===== src/rtl/irq_resp_ctrl_pkg.sv =====
// Shared types and helpers for the interrupt responder.
package irq_pkg;

    // FSM encoding for the grant sequencer
    typedef enum logic [1:0] {
        IDLE   = 2'd0,
        ASSERT = 2'd1,
        CLEAR  = 2'd2
    } irq_state_e;

    // Ceiling log2, used to validate the ID width at elaboration
    function automatic int unsigned clog2(input int unsigned n);
        int unsigned r;
        r = 0;
        while ((32'd1 << r) < n) begin
            r = r + 1;
        end
        return r;
    endfunction

endpackage


===== src/rtl/irq_resp_ctrl_if.sv =====
// Request/grant bundle between peripherals, the responder and the consumer.
interface irq_resp_ctrl_if #(
    parameter int unsigned N    = 4,
    parameter int unsigned ID_W = 2
);
    logic [N-1:0]    src_req;
    logic [N-1:0]    src_mask;
    logic            irq;
    logic [ID_W-1:0] irq_id;
    logic            irq_ack;
    logic [N-1:0]    pending;
    logic            any_pending;

    // Environment side: sources, mask control and consumer acknowledge
    modport master (
        output src_req, src_mask, irq_ack,
        input  irq, irq_id, pending, any_pending
    );

    // Responder side
    modport slave (
        input  src_req, src_mask, irq_ack,
        output irq, irq_id, pending, any_pending
    );
endinterface


===== src/rtl/irq_resp_ctrl_prio_enc.sv =====
// Combinational lowest-index-first priority encoder.
module prio_enc #(
    parameter int unsigned N    = 4,
    parameter int unsigned ID_W = 2
) (
    input  logic [N-1:0]    req,
    output logic            valid,
    output logic [ID_W-1:0] idx
);
    // Scan from the top so the lowest set index is the last one written
    always_comb begin
        valid = 1'b0;
        idx   = '0;
        for (int i = int'(N) - 1; i >= 0; i--) begin
            if (req[i]) begin
                valid = 1'b1;
                idx   = ID_W'(i);
            end
        end
    end
endmodule


===== src/rtl/irq_resp_ctrl.sv =====
// Sticky pending latch plus fixed-priority req/ack grant sequencer.
module irq_resp_ctrl
    import irq_pkg::*;
#(
    parameter int unsigned N    = 4,
    parameter int unsigned ID_W = 2
) (
    input logic            clk,
    input logic            rst_n,
    irq_resp_ctrl_if.slave bus
);
    // Parameter sanity at elaboration
    if (N < 2 || N > 16) begin : g_bad_n
        $error("irq_resp_ctrl: N out of range");
    end
    if (ID_W != clog2(N)) begin : g_bad_idw
        $error("irq_resp_ctrl: ID_W must equal clog2(N)");
    end

    irq_state_e      state_q, state_d;
    logic [N-1:0]    pending_q, pending_d;
    logic            irq_q, irq_d;
    logic [ID_W-1:0] irq_id_q, irq_id_d;
    logic            any_pending_q, any_pending_d;
    logic [N-1:0]    clr;
    logic [N-1:0]    eligible;
    logic            enc_valid;
    logic [ID_W-1:0] enc_idx;

    assign eligible = pending_q & ~bus.src_mask;

    prio_enc #(.N(N), .ID_W(ID_W)) u_prio_enc (
        .req   (eligible),
        .valid (enc_valid),
        .idx   (enc_idx)
    );

    // Next state: grant sequencing, clear on ack, sticky pending with set-wins
    always_comb begin
        state_d  = state_q;
        irq_d    = irq_q;
        irq_id_d = irq_id_q;
        clr      = '0;
        unique case (state_q)
            IDLE: begin
                if (enc_valid) begin
                    state_d  = ASSERT;
                    irq_d    = 1'b1;
                    irq_id_d = enc_idx;
                end
            end
            ASSERT: begin
                if (bus.irq_ack) begin
                    state_d = CLEAR;
                    irq_d   = 1'b0;
                    clr     = N'(1) << irq_id_q;
                end
            end
            CLEAR: begin
                state_d = IDLE;
                irq_d   = 1'b0;
            end
            default: begin
                state_d = IDLE;
                irq_d   = 1'b0;
            end
        endcase
        pending_d     = (pending_q & ~clr) | bus.src_req;
        any_pending_d = |(pending_d & ~bus.src_mask);
    end

    // State and output registers
    always_ff @(posedge clk or negedge rst_n) begin
        if (!rst_n) begin
            state_q       <= IDLE;
            pending_q     <= '0;
            irq_q         <= 1'b0;
            irq_id_q      <= '0;
            any_pending_q <= 1'b0;
        end else begin
            state_q       <= state_d;
            pending_q     <= pending_d;
            irq_q         <= irq_d;
            irq_id_q      <= irq_id_d;
            any_pending_q <= any_pending_d;
        end
    end

    assign bus.irq         = irq_q;
    assign bus.irq_id      = irq_id_q;
    assign bus.pending     = pending_q;
    assign bus.any_pending = any_pending_q;
endmodule


===== src/flat_wrapper.sv =====
// flat-port wrapper written by rule: the top's interface ports become plain ports
module irq_resp_ctrl_flat import irq_pkg::*;
#(
    parameter int unsigned N    = 4,
    parameter int unsigned ID_W = 2
)
  (clk, rst_n, bus_src_req, bus_src_mask, bus_irq_ack, bus_irq, bus_irq_id, bus_pending, bus_any_pending);
  irq_resp_ctrl_if #(.N(N), .ID_W(ID_W)) bus_i ();
  input logic clk;
  input logic rst_n;
  input wire logic [$bits(bus_i.src_req)-1:0] bus_src_req;
  input wire logic [$bits(bus_i.src_mask)-1:0] bus_src_mask;
  input wire logic [$bits(bus_i.irq_ack)-1:0] bus_irq_ack;
  output wire logic [$bits(bus_i.irq)-1:0] bus_irq;
  output wire logic [$bits(bus_i.irq_id)-1:0] bus_irq_id;
  output wire logic [$bits(bus_i.pending)-1:0] bus_pending;
  output wire logic [$bits(bus_i.any_pending)-1:0] bus_any_pending;
  assign bus_i.src_req = bus_src_req;
  assign bus_i.src_mask = bus_src_mask;
  assign bus_i.irq_ack = bus_irq_ack;
  assign bus_irq = bus_i.irq;
  assign bus_irq_id = bus_i.irq_id;
  assign bus_pending = bus_i.pending;
  assign bus_any_pending = bus_i.any_pending;
  irq_resp_ctrl #(.N(N), .ID_W(ID_W)) u_core (.clk(clk), .rst_n(rst_n), .bus(bus_i));
endmodule

===== config.mk =====
export PLATFORM = asap7
export DESIGN_NAME = irq_resp_ctrl_flat
export DESIGN_NICKNAME = d
export VERILOG_FILES = /design/src/rtl/irq_resp_ctrl_pkg.sv /design/src/rtl/irq_resp_ctrl_if.sv /design/src/rtl/irq_resp_ctrl_prio_enc.sv /design/src/rtl/irq_resp_ctrl.sv /design/src/flat_wrapper.sv
export SDC_FILE = /design/constraint.sdc
export NUM_CORES = 1
export LEC_CHECK = 0
export BUFFER_PORTS_ARGS = -buffer_cell BUFx4_ASAP7_75t_R
export CAP_MARGIN = 20
export CORE_MARGIN = 1
export CORE_UTILIZATION = 40
export CORNER = TC
export DETAILED_ROUTE_END_ITERATION = 10
export GPL_TIMING_DRIVEN = 0
export PLACE_DENSITY = 0.7
export RECOVER_POWER = 100
export SLEW_MARGIN = 20
export SYNTH_ARGS = -nofsm -noshare
export SYNTH_HDL_FRONTEND = slang
export SYNTH_HIERARCHICAL = 1
export SYNTH_MINIMUM_KEEP_SIZE = 0
export SYNTH_SLANG_ARGS = --single-unit
export TNS_END_PERCENT = 10

===== constraint.sdc =====
# times in ps, capacitances in fF
create_clock -name clk -period 425 [get_ports clk]
set_clock_uncertainty 15 [all_clocks]
set_input_delay 85 -clock clk [delete_from_list [all_inputs] [get_ports clk]]
set_output_delay 85 -clock clk [all_outputs]
set_load 0.5 [all_outputs]

===== asap7_excerpts/config.mk =====
# Some lines of asap7/config.mk
# A value set with ?= is a default, which the design's own settings replace.
export DONT_USE_CELLS          = *x1p*_ASAP7* *xp*_ASAP7*
export DONT_USE_CELLS          += SDF* ICG*
export PLACE_DENSITY ?= 0.60
export MIN_ROUTING_LAYER       ?= M2
export MIN_CLK_ROUTING_LAYER   ?= M4
export MAX_ROUTING_LAYER       ?= M7

===== asap7_excerpts/tech.lef =====
# Some lines of asap7/lef/asap7_tech_1x_201209.lef
LAYER M1
  TYPE ROUTING ;
  DIRECTION VERTICAL ;
  PITCH 0.036 ;
  WIDTH 0.018 ;
END M1
LAYER M2
  TYPE ROUTING ;
  DIRECTION HORIZONTAL ;
  WIDTH 0.018 ;
  PITCH 0.045 0.036 ;
END M2
LAYER M3
  TYPE ROUTING ;
  DIRECTION VERTICAL ;
  PITCH 0.036 ;
  WIDTH 0.018 ;
END M3
LAYER M4
  TYPE ROUTING ;
  DIRECTION HORIZONTAL ;
  PITCH 0.048 ;
  WIDTH 0.024 ;
END M4
LAYER M5
  TYPE ROUTING ;
  DIRECTION VERTICAL ;
  PITCH 0.048 ;
  WIDTH 0.024 ;
END M5
LAYER M6
  TYPE ROUTING ;
  DIRECTION HORIZONTAL ;
  PITCH 0.064 ;
  WIDTH 0.032 ;
END M6
LAYER M7
  TYPE ROUTING ;
  DIRECTION VERTICAL ;
  PITCH 0.064 ;
  WIDTH 0.032 ;
  TYPE ROUTING ;
  DIRECTION VERTICAL ;
END M7
# Some lines of asap7/lef/asap7sc7p5t_28_R_1x_220121a.lef
SITE asap7sc7p5t
  CLASS CORE ;
  SIZE 0.054 BY 0.270 ;
END asap7sc7p5t

===== asap7_excerpts/setRC.tcl =====
# Some lines of asap7/setRC.tcl
# kohm/um and fF/um, for estimates until the routed wires are extracted.
set_layer_rc -layer M2 -resistance 4.62311E-02 -capacitance 1.84542E-01
set_layer_rc -layer M3 -resistance 3.63251E-02 -capacitance 1.53955E-01
set_layer_rc -layer M4 -resistance 2.03083E-02 -capacitance 1.89434E-01
set_layer_rc -layer M5 -resistance 1.93005E-02 -capacitance 1.71593E-01
set_layer_rc -layer M6 -resistance 1.18619E-02 -capacitance 1.76146E-01
set_layer_rc -layer M7 -resistance 1.25311E-02 -capacitance 1.47030E-01
set_wire_rc -signal -resistance 3.23151E-02 -capacitance 1.73323E-01
set_wire_rc -clock -resistance 5.13971E-02 -capacitance 1.44549E-01

===== asap7_excerpts/cells.lib =====
/* Parts of the Liberty data used for synthesis and timing (excerpt, values as in the source). It
   holds, for a selection of cell families, the type with the most instances after synthesis of the
   first run. Some cells of the worst setup path after synthesis of the first run are included.
   Delay tables are given for some arcs of that path. Further tables are examples, with their first
   few index points only. All files have the units and conditions of the first. Everything else is
   left out. */
/* asap7/lib/NLDM/asap7sc7p5t_AO_RVT_TT_nldm_211120.lib.gz */
library (asap7sc7p5t_AO_RVT_TT_nldm_211120) {
  delay_model : table_lookup;
  capacitive_load_unit (1,ff);
  leakage_power_unit : "1pW";
  time_unit : "1ps";
  voltage_unit : "1V";
  input_threshold_pct_fall : 50;
  input_threshold_pct_rise : 50;
  nom_temperature : 25;
  nom_voltage : 0.7;
  output_threshold_pct_fall : 50;
  output_threshold_pct_rise : 50;
  slew_lower_threshold_pct_fall : 10;
  slew_lower_threshold_pct_rise : 10;
  slew_upper_threshold_pct_fall : 90;
  slew_upper_threshold_pct_rise : 90;
  operating_conditions (PVT_0P7V_25C) {
    process : 1;
    temperature : 25;
    voltage : 0.7;
  }
  cell (AO21x1_ASAP7_75t_R) {
    area : 0.08748;
    leakage_power () {
      value : 121.333;
    }
    pin (Y) {
      direction : output;
      function : "(A1 * A2) + (B)";
    }
    pin (A1) {
      direction : input;
      capacitance : 0.556025;
    }
    pin (A2) {
      direction : input;
      capacitance : 0.57002;
    }
    pin (B) {
      direction : input;
      capacitance : 0.570737;
    }
  }
}
/* asap7/lib/NLDM/asap7sc7p5t_INVBUF_RVT_TT_nldm_220122.lib.gz */
library (asap7sc7p5t_INVBUF_RVT_TT_nldm_211120) {
  cell (INVx1_ASAP7_75t_R) {
    area : 0.04374;
    leakage_power () {
      value : 51.1588;
    }
    pin (Y) {
      direction : output;
      function : "!A";
    }
    pin (A) {
      direction : input;
      capacitance : 0.619928;
    }
  }
}
/* asap7/lib/NLDM/asap7sc7p5t_SEQ_RVT_TT_nldm_220123.lib */
library (asap7sc7p5t_SEQ_RVT_TT_nldm_220123) {
  power_lut_template (passive_power_template_7x1) {
    variable_1 : input_transition_time;
  }
  cell (DFFASRHQNx1_ASAP7_75t_R) {
    area : 0.37908;
    leakage_power () {
      value : 288.555;
    }
    pin (QN) {
      direction : output;
      function : "IQN";
    }
    pin (CLK) {
      direction : input;
      capacitance : 0.462899;
      internal_power () {
        when : "(!D * !RESETN * !SETN * !QN)";
        rise_power (passive_power_template_7x1) {
          index_1 ("5, 10");
          values ( \
            "0.267014, 0.264108" \
          );
        }
      }
    }
    pin (D) {
      direction : input;
      capacitance : 0.561679;
    }
    pin (RESETN) {
      direction : input;
      capacitance : 0.73979;
    }
    pin (SETN) {
      direction : input;
      capacitance : 1.07945;
    }
    ff (IQN,IQNN) {
      clear : "!SETN";
      clocked_on : "CLK";
      next_state : "!D";
      preset : "!RESETN";
    }
  }
}
/* asap7/lib/NLDM/asap7sc7p5t_SIMPLE_RVT_TT_nldm_211120.lib.gz */
library (asap7sc7p5t_SIMPLE_RVT_TT_nldm_211120) {
  lu_table_template (delay_template_7x7_x1) {
    variable_1 : input_net_transition;
    variable_2 : total_output_net_capacitance;
  }
  power_lut_template (power_template_7x7_x1) {
    variable_1 : input_transition_time;
    variable_2 : total_output_net_capacitance;
  }
  cell (AND3x1_ASAP7_75t_R) {
    area : 0.08748;
    pin (Y) {
      direction : output;
      function : "(A * B * C)";
      timing () {
        related_pin : "C";
        timing_sense : positive_unate;
        timing_type : combinational;
        cell_fall (delay_template_7x7_x1) {
          index_1 ("5, 10, 20, 40, 80, 160, 320");
          index_2 ("0.72, 1.44, 2.88, 5.76, 11.52, 23.04, 46.08");
          values ( \
            "15.2217, 17.9227, 22.8361, 32.3047, 51.0386, 88.4037, 163.031", \
            "17.0598, 19.7513, 24.6789, 34.1354, 52.8242, 90.1979, 164.866", \
            "20.4921, 23.1757, 28.1149, 37.596, 56.3429, 93.7186, 168.351", \
            "25.9776, 28.7748, 33.8401, 43.3522, 62.1222, 99.5001, 174.129", \
            "33.5416, 36.483, 41.5734, 51.1135, 69.9449, 107.366, 182.001", \
            "43.6568, 46.8735, 52.1871, 61.8455, 80.6515, 118.115, 192.813", \
            "57.1916, 60.8755, 66.6782, 76.5294, 95.3139, 132.64, 207.373" \
          );
        }
      }
    }
    pin (A) {
      direction : input;
      capacitance : 0.589755;
    }
    pin (B) {
      direction : input;
      capacitance : 0.553015;
    }
    pin (C) {
      direction : input;
      capacitance : 0.55229;
    }
  }
  cell (NOR2x1_ASAP7_75t_R) {
    area : 0.08748;
    leakage_power () {
      value : 82.0628;
    }
    pin (Y) {
      direction : output;
      function : "(!A * !B)";
      timing () {
        related_pin : "A";
        timing_sense : negative_unate;
        timing_type : combinational;
        cell_fall (delay_template_7x7_x1) {
          index_1 ("5, 10, 20, 40, 80, 160, 320");
          index_2 ("0.72, 1.44, 2.88, 5.76, 11.52, 23.04, 46.08");
          values ( \
            "8.83461, 11.2902, 16.0554, 25.5098, 44.2262, 81.657, 156.35", \
            "10.4794, 12.9493, 17.715, 27.2421, 45.9406, 83.2895, 157.99", \
            "13.661, 16.4268, 21.2972, 30.6636, 49.3392, 86.7716, 161.498", \
            "18.1092, 21.9899, 28.065, 37.7846, 56.781, 93.8669, 168.34", \
            "24.4864, 29.4085, 37.7984, 50.833, 71.2877, 108.57, 182.611", \
            "33.0952, 39.8485, 51.2644, 69.1063, 96.1583, 137.733, 211.773", \
            "45.3213, 54.3711, 69.6452, 93.8672, 130.264, 186.34, 269.013" \
          );
        }
      }
      internal_power () {
        related_pin : "B";
        rise_power (power_template_7x7_x1) {
          index_1 ("5, 10");
          index_2 ("0.72, 1.44, 2.88");
          values ( \
            "0.228081, 0.232551, 0.235763", \
            "0.22085, 0.227728, 0.229636" \
          );
        }
      }
    }
    pin (A) {
      direction : input;
      capacitance : 1.00136;
    }
    pin (B) {
      direction : input;
      capacitance : 1.01718;
    }
  }
  cell (OR4x2_ASAP7_75t_R) {
    area : 0.11664;
    leakage_power () {
      value : 141.882;
    }
    pin (Y) {
      direction : output;
      function : "(A) + (B) + (C) + (D)";
      timing () {
        related_pin : "D";
        timing_sense : positive_unate;
        timing_type : combinational;
        cell_fall (delay_template_7x7_x1) {
          index_1 ("5, 10, 20, 40, 80, 160, 320");
          index_2 ("1.44, 2.88, 5.76, 11.52, 23.04, 46.08, 92.16");
          values ( \
            "45.4296, 50.1401, 57.5439, 69.523, 90.2096, 128.554, 203.711", \
            "46.4845, 51.2015, 58.6112, 70.5957, 91.2721, 129.644, 204.758", \
            "48.3462, 53.0483, 60.4721, 72.4576, 93.1224, 131.505, 206.642", \
            "51.7087, 56.423, 63.8221, 75.8434, 96.5163, 134.886, 210.027", \
            "57.3003, 62.1038, 69.6292, 81.6375, 102.422, 140.747, 215.881", \
            "65.2709, 70.2597, 78.069, 90.4628, 111.522, 150.211, 225.392", \
            "78.0544, 83.3712, 91.613, 104.494, 126.104, 165.046, 240.467" \
          );
        }
      }
    }
    pin (A) {
      direction : input;
      capacitance : 0.594252;
    }
    pin (B) {
      direction : input;
      capacitance : 0.551577;
    }
    pin (C) {
      direction : input;
      capacitance : 0.548324;
    }
    pin (D) {
      direction : input;
      capacitance : 0.565738;
    }
  }
}

# Yosys cells after proc, flatten, opt, wreduce, memory -nomap -nowiden
# Index checks and enable logic that the tools add are counted.
# W data, S select, Z words.
classes:
  bitwise: 6
  n_mux: 16
  shifts: 1
  n_reduce_logical: 4
  n_eq_ne: 3
op_table:
  columns: ["operator", "count"]
  rows:
  - ["$and A4 B4 Y4", 3]
  - ["$mux W2", 6]
  - ["$mux W4", 2]
  - ["$not A4 Y4", 2]
  - ["$mux W1", 6]
  - ["$or A4 B4 Y4", 1]
  - ["$pmux W2 S2", 1]
  - ["$reduce_and A2 Y1", 2]
  - ["$reduce_or A4 Y1", 1]
  - ["$shl A1 B2 Y4 const A", 1]
  - ["$eq A2 B1 Y1 const B", 1]
  - ["$logic_not A2 Y1", 1]
  - ["$ne A2 B1 Y1 const B", 1]
  - ["$ne A2 B2 Y1 const B", 1]
  - ["$pmux W1 S2", 1]
word_totals:
  out_inout_bits: 8
  input_bits: 11
  word_cells: 35
  register_bits: 10

# Logic depth before layout (Yosys ltp)
# Gate-level depths: netlist of the first run.
depth:
  ltp_word: 8
  mapped_depth: 5
  mapped_depth_nobuf: 5

# Hierarchy
# The synthesis of the first run kept the hierarchy.
modules_own_cells:
  columns: ["mod", "cells_per_inst", "seq_area_each_um2", "area_each_um2", "n_inst"]
  rows:
  - ["irq_resp_ctrl", 52, 3.412, 7.173, 1]
  - ["prio_enc", 6, 0.000, 0.554, 1]

# Least setup slack after synthesis of the first run
# OpenSTA, ideal clock, no wires.
synth_timing:
  path_kind: "input -> register"
  startpoint: "input port bus_src_mask[1]"
  endpoint: "register u_core.irq_id_q[1] (netlist: u_core/bus.irq_id[1])"
  path_stages: 5
  n_path_buf: 0
  setup_slack_ps: 187.7
  setup_time_ps: 19.3
  required_time_ps: 390.7
  arrival_time_ps: 202.9
  cell_sequence: "NOR2x1 -> OR4x2 -> AND3x1 -> NOR2x1 -> AO21x1"
synth_via:
  elab_chain_len: 5
  word_cells_on_any_way: 7
  cone_classes: "mux: 4; bitwise: 2; reduce/logical: 1"
synth_rtl:
  columns: ["element", "line", "source"]
  rows:
  - ["from (decl)", "flat_wrapper.sv:12", "input wire logic [$bits(bus_i.src_mask)-1:0] bus_src_mask;"]
  - ["$not A4 Y4", "irq_resp_ctrl.sv:30", "assign eligible = pending_q & ~bus.src_mask;"]
  - ["$and A4 B4 Y4", "irq_resp_ctrl.sv:30", null]
  - ["$mux W1 (2 in a row)", "irq_resp_ctrl_prio_enc.sv:15", "if (req[i]) begin"]
  - ["via u_core.enc_valid", "irq_resp_ctrl.sv:27", "logic enc_valid;"]
  - ["$reduce_and A2 Y1 (no line)", null, null]
  - ["to (signal assigned)", "irq_resp_ctrl.sv:84", "irq_id_q <= irq_id_d;"]
  - ["to (decl)", "irq_resp_ctrl.sv:23", "logic [ID_W-1:0] irq_id_q, irq_id_d;"]
# The timed path passes the listed nets, and every way through them passes these cells.
# A chain may end at the register's enable or synchronous reset.

# Worst setup path in the final report of the first run
layout_timing:
  startpoint: "register u_core.irq_id_q[0] (netlist: u_core/bus.irq_id[0])"
  endpoint: "output port bus_irq_id[0]"
layout_lines:
  columns: ["element", "line", "source"]
  rows:
  - ["to (decl)", "flat_wrapper.sv:15", "output wire logic [$bits(bus_i.irq_id)-1:0] bus_irq_id;"]
# No word-level cell between the ends.

# Use of the excerpt's cells after synthesis of the first run
synth_cell_usage:
  columns: ["lib_cell", "count", "total_area_um2"]
  rows:
  - ["INVx1", 11, 0.481]
  - ["DFFASRHQNx1", 9, 3.412]
  - ["NOR2x1", 9, 0.787]
  - ["AO21x1", 5, 0.437]
  - ["OR4x2", 4, 0.467]
  - ["AND3x1", 1, 0.087]
  - ["other types (13)", 19, 2.056]
  - ["total", 58, 7.727]

# Cell delays on the worst setup path before layout of the first run
# OpenSTA, ideal clock, no wires.
synth_launch:
  path_kind: "input -> register"
  port_arrival_ps: 85.0
synth_arcs:
  columns: ["lib_cell", "pins", "edges", "input_slew_ps", "fanout", "load_cap_fF", "cell_delay_ps", "t_out_ps"]
  rows:
  - ["NOR2x1", "A->Y", "rise->fall", 0.0, 3, 2.71, 13.8, 98.8]
  - ["OR4x2", "D->Y", "fall->fall", 24.7, 2, 1.06, 47.9, 146.7]
  - ["AND3x1", "C->Y", "fall->fall", 15.7, 4, 3.17, 27.6, 174.3]
  - ["NOR2x1", "B->Y", "fall->rise", 24.4, 1, 0.56, 12.2, 186.5]
  - ["AO21x1", "B->Y", "rise->rise", 15.4, 1, 0.56, 16.4, 202.9]
synth_path_end:
  arrival_time_ps: 202.9
  required_time_ps: 390.7
  setup_slack_ps: 187.7

==> impl_results.md, run 1 <==
- Worst Hold Class: in -> async
- Outcome: finished clean
- Internal: around 0.058 mW
- RSZ-0062 raised after global routing: false
- Seq/Total Area, Yosys: between 40 and 50%
- Setup repair bufs after CTS: 0
- Post-Place Worst Slack: approximately 160 ps
- Max Slew Vio Count: 0
- Leakage: just under 8 nW
- Vias in the first global route: approximately 640
- Sw Ratio: a little over a third
- Slew Limit Headroom: between 80% and 90%
- Num rows: 15
- Post-synth top flop: DFFASRHQNx1
- Final Hold Viols: 0
- Drt pass-1 iters: 2
- Gr ovfl total: 0
- Clk Latency, worst-skew pair: approximately 38 ps
- Top Ports: 19
- Die ar.: between 40 and 50 um^2
- Final period util: 66.5%
- Via density: approximately 5.2
- Finish-stage setup viols: 0
- Power Density: 8270 mW/mm^2
- Routed WL: 153 um
- Routed wl M3: roughly 70 um
- TritonCTS clock tree: done
- Gates resized, CTS repair: 0
- Max frequency: approximately 3500 MHz
- IO buf count: 18
- Largest cells by area after synthesis: DFFASRHQNx1 44%, NOR2x1 10%, INVx1 6.2%
- Root buf cell: BUFx2
- Cells after Synth: a little under 60
- Core area: 17.5 um^2
- Crit. End Element: output port
- Placed Area: between 10 and 15 um^2
- Net switching power: around 0.032 mW
- Most numerous cell in the Yosys netlist: INVx1
- WL M4: approximately 13 um
- Synth cell count leaders: 11 x INVx1, 9 x DFFASRHQNx1, 9 x NOR2x1
- Synth cell types: 19
- N_diodes: 0
- Critical setup path kind: reg -> out
- First-pass GRT wire length: 254 um
- Layout Nets: 100
- Non-Filler Instances: 118
- Antenna-violating nets left: 0
- Crit Path Max Fanout: 6
- Die W: approximately 6.4 um
- Critical Path RT: between 300 and 400 ps
- Sequential power share: about two fifths
- Total power: around 0.091 mW
- # H-tree levels: 1
- Fraction of layout cells with a size suffix above 1: between 30% and 40%
- Worst-margin pin slew: around 63 ps
- Placer congestion estimate: around 0.50
- M2 WL: around 62 um
- Inst Count DP: about 110
- Initial core utilization: roughly 44%
- Synthesized area per cell: approximately 0.13 um^2
- Final worst slack: 142 ps
- Seq cells post-synth: 9
- CP startpoint kind: register
- Area Overhead vs Synth: 41.7%
- Worst-path clk slew: around 19 ps
- Clk sink count: 9
- Logic pwr share: roughly two fifths
- Die Y: between 6 and 7 um
- Max Root-Sink Buffers: 2
- Top cell type's share of synthesized area: 44.2%
- CTS buffer count: 3
- Syn Std Cell Area: approximately 7.7 um^2
- Hold Buf Count CTS: 0
- Final setup TNS: 0 ps
- Post-synth top area cell: DFFASRHQNx1
- Peak supply drop: about 2100 uV
- DRC Markers: 0
- Final critical-path required period: 283 ps
- DR iter-0 viols: 13
- Critical Path AT: 183 ps
- Global Route Usage Sum: a little under 5%
- Detail Placement HPWL: 122 um
- Largest net degree at the start of global routing: 11
- Routed WL per cell: between 1 and 1.5 um
- Clock power share: between 20 and 25%
- YS warnings: 34
- Via Count: 617
- Max_cap viols: 0
- Async S/R FF share, synth: 100%
- Post-route cell area: 10.9 um^2
## final cells by class
cell class,instances,area [um^2]
fill,105,6.55
inverter,13,0.569
multi-input combinational,34,3.53
sequential,9,3.41
buffer,1,0.0729
tap,30,0.875
tie,9,0.394
clock buffer,4,0.292
timing repair buffer,18,1.81
## placed cells by master (no fill, tap or decap), types with 2 or more instances in the layout
cell,count
OA211x2,2
NAND2x1,2
AO21x1,5
OA21x2,3
NOR2x1,9
DFFASRHQNx1,9
INVx1,13
TIEHIx1,9
BUFx4,17
BUFx2,6
OR4x2,4
OR5x1,3
## per-stage QoR
step / util (%) / hold WS [ps]
final: 62.6 / 26.4
after global routing: 62.6 / 25.2
after CTS: 63.3 / 27.8
after detailed placement: 61.7 / 63.7
after global placement: 61.7 / 62.9
after floorplan: - / 48.8
## logic make-up (layout without fill, tap and decap cells)
family	after synthesis	after routing	share of synthesized area [%]
and+or+nand+nor	20	20	26.2
AOI/OAI and AO/OA	14	14	20.2
other	1	9	0.566
DFF	9	9	44.2
buffers and inverters	14	36	8.87
## worst paths after layout
path,slack (ps),cells after the start,end,from
min in group clk,57,2,u_core/bus.pending[1],bus_src_req[1]
min,26,1,u_core/bus.irq_id[1],rst_n
min reg2reg,65,2,u_core/bus.pending[1],u_core/bus.pending[1]
max,142,2,bus_irq_id[0],u_core/bus.irq_id[0]
max in group asynchronous,355,1,u_core/bus.pending[2],rst_n
max reg2reg,196,4,u_core/bus.any_pending,u_core/bus.irq_id[0]
## power by group through the flow
stage	Combinational, mW	Clock, mW	Sequential, mW
after floorplan	0.0231	0	0.0361
after global placement	0.0365	0	0.0372
after detailed placement	0.0369	0	0.0373
after CTS	0.0370	0.0186	0.0367
after global routing	0.0379	0.0193	0.0364
final	0.0360	0.0185	0.0360
## per-layer routing
metal,part of all wire (%),track usage (%)
M5,3.9,2.71
M6,0,0
M3,46,9.01
M2,41,10.2
M7,0,0
M4,8.5,2.35
## registers in the layout, indices dropped and copies added, names as in the netlist
name	flops
u_core/bus.any_pending	1
u_core/bus.irq	1
u_core/state_q	1
u_core/bus.irq_id	2
u_core/bus.pending	4
## worst max-delay path, cell delays in order (launching register included)
cell,delay [ps]
DFFASRHQNx1,81
INVx1,31
BUFx4,32
No activity file was read; power rests on OpenSTA's default activity.
==> inputs of run 2 (changes only) <==
Settings changed: PLACE_DENSITY 0.7 to 0.72.
Clock period 425 ps to 240 ps, I/O delays scaled along.
==> impl_results.md, run 2 (same netlist as run 1, synthesis figures left out) <==
- Crit. End Element: output port
- Critical Path RT: between 150 and 200 ps
- Antenna-violating nets left: 0
- First-pass GRT wire length: about 260 um
- Die W: between 6 and 7 um
- Vias in the first global route: roughly 600
- Reg2reg path depth: 5
- RR Endpoint: u_core/bus.irq_id[1]
- # H-tree levels: 1
- Die ar.: 40.9 um^2
- Worst Hold Class: in -> async
- Max frequency: roughly 4300 MHz
- Area Overhead vs Synth: 45.5%
- Final worst slack: 8.86 ps
- Top Family by Delay on Critical Path: flip-flops
- CTS buffer count: 3
- Final period util: a little over nine tenths
- Crit Path Max Fanout: 6
- Layout Nets: 101
- Post-Place Worst Slack: around 9.4 ps
- Core area: about 17 um^2
- Clk Latency, worst-skew pair: between 30 and 40 ps
- Max_cap viols: 0
- Power Density: ~16000 mW/mm^2
- DRC Markers: 0
- Finish-stage setup viols: 0
- Final critical-path required period: ~230 ps
- Initial core utilization: 44.2%
- Die Y: 6.40 um
- Routing usage on M3: roughly a tenth
- WL M4: ~12 um
- TritonCTS clock tree: done
- Slew Limit Headroom: between 80% and 90%
- Final Hold Viols: 0
- Placed Area: roughly 11 um^2
- Routed WL per cell: 1.26 um
- Routed WL: ~150 um
- M4 usage: under 10%
- M2 Use GR: 10.4%
- Max Slew Vio Count: 0
- Largest net degree at the start of global routing: 11
- Detail Placement HPWL: roughly 120 um
- Global Route Usage Sum: 5.19%
- Start point of the critical path: u_core/bus.irq_id[1]
- IO buf count: 18
- Clk sink count: 9
- Final setup TNS: 0 ps
- Leakage: between 8 and 9 nW
- Inst Count DP: 114
- Setup repair bufs after CTS: 0
- M2 WL: around 60 um
- Crit-path max cell delay: 84 ps
- Critical Path, Cell by Cell: INVx2, BUFx4f
- Worst R2R Start: u_core/bus.pending[0]
- Num rows: 15
- Via density: ~5
- Top Ports: 19
- Critical setup path kind: reg -> out
- Buf/Inv on CP: 2
- Register area: 3.41 um^2
- Fraction of layout cells with a size suffix above 1: 42.7%
- Peak supply drop: approximately 5000 uV
- Gr ovfl total: 0
- Flop2flop setup slack: between 10 and 15 ps
- Crit-path slowest cell: DFFASRHQNx1
- Routed wl M3: ~67 um
- Via Count: 608
- Multi-input logic area: about 3.5 um^2
- Worst-path clk slew: approximately 20 ps
- Non-Filler Instances: around 120
- Leading cell type in the layout, fill and taps excluded: BUFx4
- Post-route cell area: approximately 11 um^2
- Root buf cell: BUFx2
- Critical Path AT: about 170 ps
- Worst-margin pin slew: about 62 ps
- RSZ-0062 raised after global routing: false
- Max Root-Sink Buffers: 2
- DR iter-0 viols: 0
- Top Usage Layer GRT: M2
- Drt pass-1 iters: 1
- CP startpoint kind: register
- Fill cell count: 104
- N_diodes: 0
- Max reg flops: 4
- Outcome: finished clean
- Most frequent cells in the layout: 15 x BUFx4, 10 x INVx1, 9 x NOR2x1, 9 x DFFASRHQNx1, 9 x TIEHIx1
- Placer congestion estimate: about 0.48
run 2: worst max-delay path by stage:
stage | to | slack, ps | cells past startpoint
global route | bus_irq | 1 | 3
global placement | u_core/bus.irq_id[1] | 10 | 6
detailed placement | u_core/bus.irq_id[1] | 9 | 6
finish | bus_irq_id[1] | 9 | 2
floorplan | u_core/bus.irq_id[1] | 24 | 5
CTS | bus_irq | 2 | 3
run 2: metal layers:
layer / vias up / share of wire (%)
M6: 0 / 0
M4: 12 / 8.0
M1: 250 / -
M5: 0 / 6.0
M2: 314 / 40
M7: - / 0
M3: 32 / 45
run 2: final cells by class:
cell class                      instances  area share (%)
Multi-Input combinational cell         34            31.4
Inverter                               13            5.45
Buffer                                  1           0.778
Tie cell                                9            3.50
Clock buffer                            4            3.76
Sequential cell                         9            30.4
Timing Repair Buffer                   19            17.0
Tap cell                               30            7.78
run 2: where the power goes:
group,internal (mW),switching [mW]
logic,0.0354,0.0304
clock network,0.0301,0.0169
registers,0.0525,0.0119
run 2: stage by stage:
stage	util [%]	hold WS (ps)	power, mW
global route	64.3	1.81	0.185
finish	64.3	3.18	0.177
floorplan	-	11.8	0.105
detailed placement	61.7	36.0	0.131
global placement	61.7	35.9	0.131
CTS	64.5	4.61	0.178
run 2: timing repair:
item                                    4_1_cts  5_1_grt
endpoints found under the setup margin        0        3
hold endpoints to repair                      9        0
hold buffers                                  1        0
gates resized for setup                       0        3
run 2: worst reg2reg max path, stage by stage (launching register included):
cell and delay (ps):
DFFASRHQNx1 65, NOR2x1 24, OR4x2 49, AND3x1 28, NOR2x1 13, AO21x1 17
==> inputs of run 3 (changes only) <==
--- a/config.mk
+++ b/config.mk
@@ -10,3 +10,3 @@
 export CORE_MARGIN = 1
-export CORE_UTILIZATION = 40
+export CORE_UTILIZATION = 44
 export CORNER = TC
@@ -14,3 +14,3 @@
 export GPL_TIMING_DRIVEN = 0
-export PLACE_DENSITY = 0.72
+export PLACE_DENSITY = 0.78
 export RECOVER_POWER = 100
@@ -22,2 +22,2 @@
 export SYNTH_SLANG_ARGS = --single-unit
-export TNS_END_PERCENT = 10
+export TNS_END_PERCENT = 30
==> constraint.sdc (replaced) <==
# times in ps, capacitances in fF
create_clock -name clk -period 240 [get_ports clk]
set_clock_uncertainty 15 [all_clocks]
set_input_delay 72 -clock clk [delete_from_list [all_inputs] [get_ports clk]]
set_output_delay 72 -clock clk [all_outputs]
set_load 0.5 [all_outputs]
==> impl_results.md, run 3 (same netlist as run 1, synthesis figures left out) <==
- Antenna-violating nets left: 0
- Crit-path slowest cell: DFFASRHQNx1
- Die W: approximately 6.2 um
- Die ar.: 38.3 um^2
- Register area: approximately 3.4 um^2
- Global Route Usage Sum: roughly 5.6%
- Critical Path AT: approximately 160 ps
- Final period util: 103%
- Final Hold Viols: 0
- Max Slew Vio Count: 0
- Worst-path clk slew: 19 ps
- Final setup TNS: -6.93 ps
- DR iter-0 viols: 0
- Power Density: approximately 15000 mW/mm^2
- Multi-input logic area: approximately 3.5 um^2
- N_diodes: 0
- Crit Path Max Fanout: 5
- Finish-stage setup viols: 2
- Post-route cell area: around 12 um^2
- CP startpoint kind: register
- Via Count: 632
- Root buf cell: BUFx2
- Outcome: complete, but fails checks
- Worst R2R Start: u_core/bus.pending[1]
- Leakage: 8.92 nW
- Fraction of layout cells with a size suffix above 1: 46.2%
- Max reg flops: 4
- Core area: ~17 um^2
- Die Y: between 6 and 7 um
- DRC Markers: 0
- Critical Path, Cell by Cell: INVx2, BUFx6f
- Max_cap viols: 0
- TritonCTS clock tree: done
- Peak supply drop: 3170 uV
- Fill cell count: 110
- Max frequency: roughly 4000 MHz
- Largest net degree at the start of global routing: 11
- Drt pass-1 iters: 1
- Detail Placement HPWL: around 120 um
- Initial core utilization: between 40% and 50%
- Most frequent cells in the layout: 13 x BUFx4, 9 x NOR2x1, 9 x DFFASRHQNx1, 9 x TIEHIx1, 8 x INVx1
- Placer congestion estimate: between 0.5 and 0.6
- Final worst slack: -6.52 ps
- IO buf count: 18
- Clk Latency, worst-skew pair: 38 ps
- Gr ovfl total: 0
- Top Family by Delay on Critical Path: flip-flops
- # H-tree levels: 1
- Worst-margin pin slew: about 61 ps
- Critical setup path kind: reg -> out
- Max Root-Sink Buffers: 2
- Buf/Inv on CP: 2
- Clk sink count: 9
- Routed WL per cell: 1.24 um
- Slew Limit Headroom: about four fifths
- Via density: 5.22
- Flop2flop setup slack: between 10 and 15 ps
- Worst Hold Class: in -> async
- RR Endpoint: u_core/bus.irq_id[1]
- Top Ports: 19
- Crit-path max cell delay: 78 ps
- First-pass GRT wire length: ~260 um
- Routed WL: 150 um
- Placed Area: approximately 11 um^2
- Hold Buf Count CTS: 0
- Crit. End Element: output port
- Area Overhead vs Synth: 48.9%
- Critical Path RT: around 150 ps
- CTS buffer count: 3
- Layout Nets: 103
- Reg2reg path depth: 5
- Leading cell type in the layout, fill and taps excluded: BUFx4
- Num rows: 15
- Failing checks: negative setup slack
- Vias in the first global route: 636
- Final critical-path required period: around 250 ps
- RSZ-0062 raised after global routing: true
==> run 3: through the flow <==
| stage | cells | setup slack (ps) | power (mW) | utilization [%] | hold WS [ps] |
|---|---|---|---|---|---|
| 2_1_floorplan | 66 | 15.7 | 0.105 | - | 35.8 |
| 3_3_place_gp | 114 | -14.0 | 0.130 | 64.1 | 59.6 |
| 3_5_place_dp | 114 | -14.9 | 0.131 | 64.1 | 60.0 |
| 4_1_cts | 119 | -13.1 | 0.172 | 67.5 | 15.4 |
| 5_1_grt | 121 | -11.5 | 0.185 | 68.3 | 12.8 |
| 6_report | 121 | -6.52 | 0.178 | 68.3 | 13.5 |
==> run 3: how the worst max path moves through the flow <==
stage / startpoint / depth (start not counted) / end
after floorplan: bus_src_mask[1] / 5 / u_core/bus.irq_id[1]
after global placement: bus_src_mask[1] / 6 / u_core/bus.irq_id[0]
after detailed placement: bus_src_mask[1] / 6 / u_core/bus.irq_id[0]
after CTS: u_core/bus.irq_id[0] / 2 / bus_irq_id[0]
after global routing: u_core/bus.irq_id[0] / 2 / bus_irq_id[0]
final: u_core/bus.irq_id[0] / 2 / bus_irq_id[0]
==> run 3: routing by layer <==
| layer | global-route usage [%] | vias to the layer above | routed length (um) |
|---|---|---|---|
| M1 | - | 253 | - |
| M2 | 12.1 | 347 | 60 |
| M3 | 10.4 | 23 | 70 |
| M4 | 3.28 | 9 | 13 |
| M5 | 1.92 | 0 | 6 |
| M6 | 0 | 0 | 0 |
| M7 | 0 | - | 0 |
==> run 3: final cells by class <==
| cell class | count | share of cell area [%] |
|---|---|---|
| repair buffers | 21 | 19.0 |
| flip-flops and latches | 9 | 29.7 |
| multi-input cells | 34 | 30.7 |
| well taps | 30 | 7.60 |
| tie cells | 9 | 3.42 |
| clock buffers | 4 | 2.53 |
| plain buffers | 1 | 1.27 |
| inverters | 13 | 5.83 |
==> run 3: power by group <==
| group | internal, mW | switching (mW) |
|---|---|---|
| logic | 0.0470 | 0.0370 |
| clock network | 0.0169 | 0.0155 |
| registers | 0.0526 | 0.00909 |
| total | 0.116 | 0.0616 |
==> run 3: what timing repair did <==
item	in CTS	in global routing
endpoints found under the setup margin	4	5
resized for setup	9	3
setup buffers	1	2
cloned	0	0
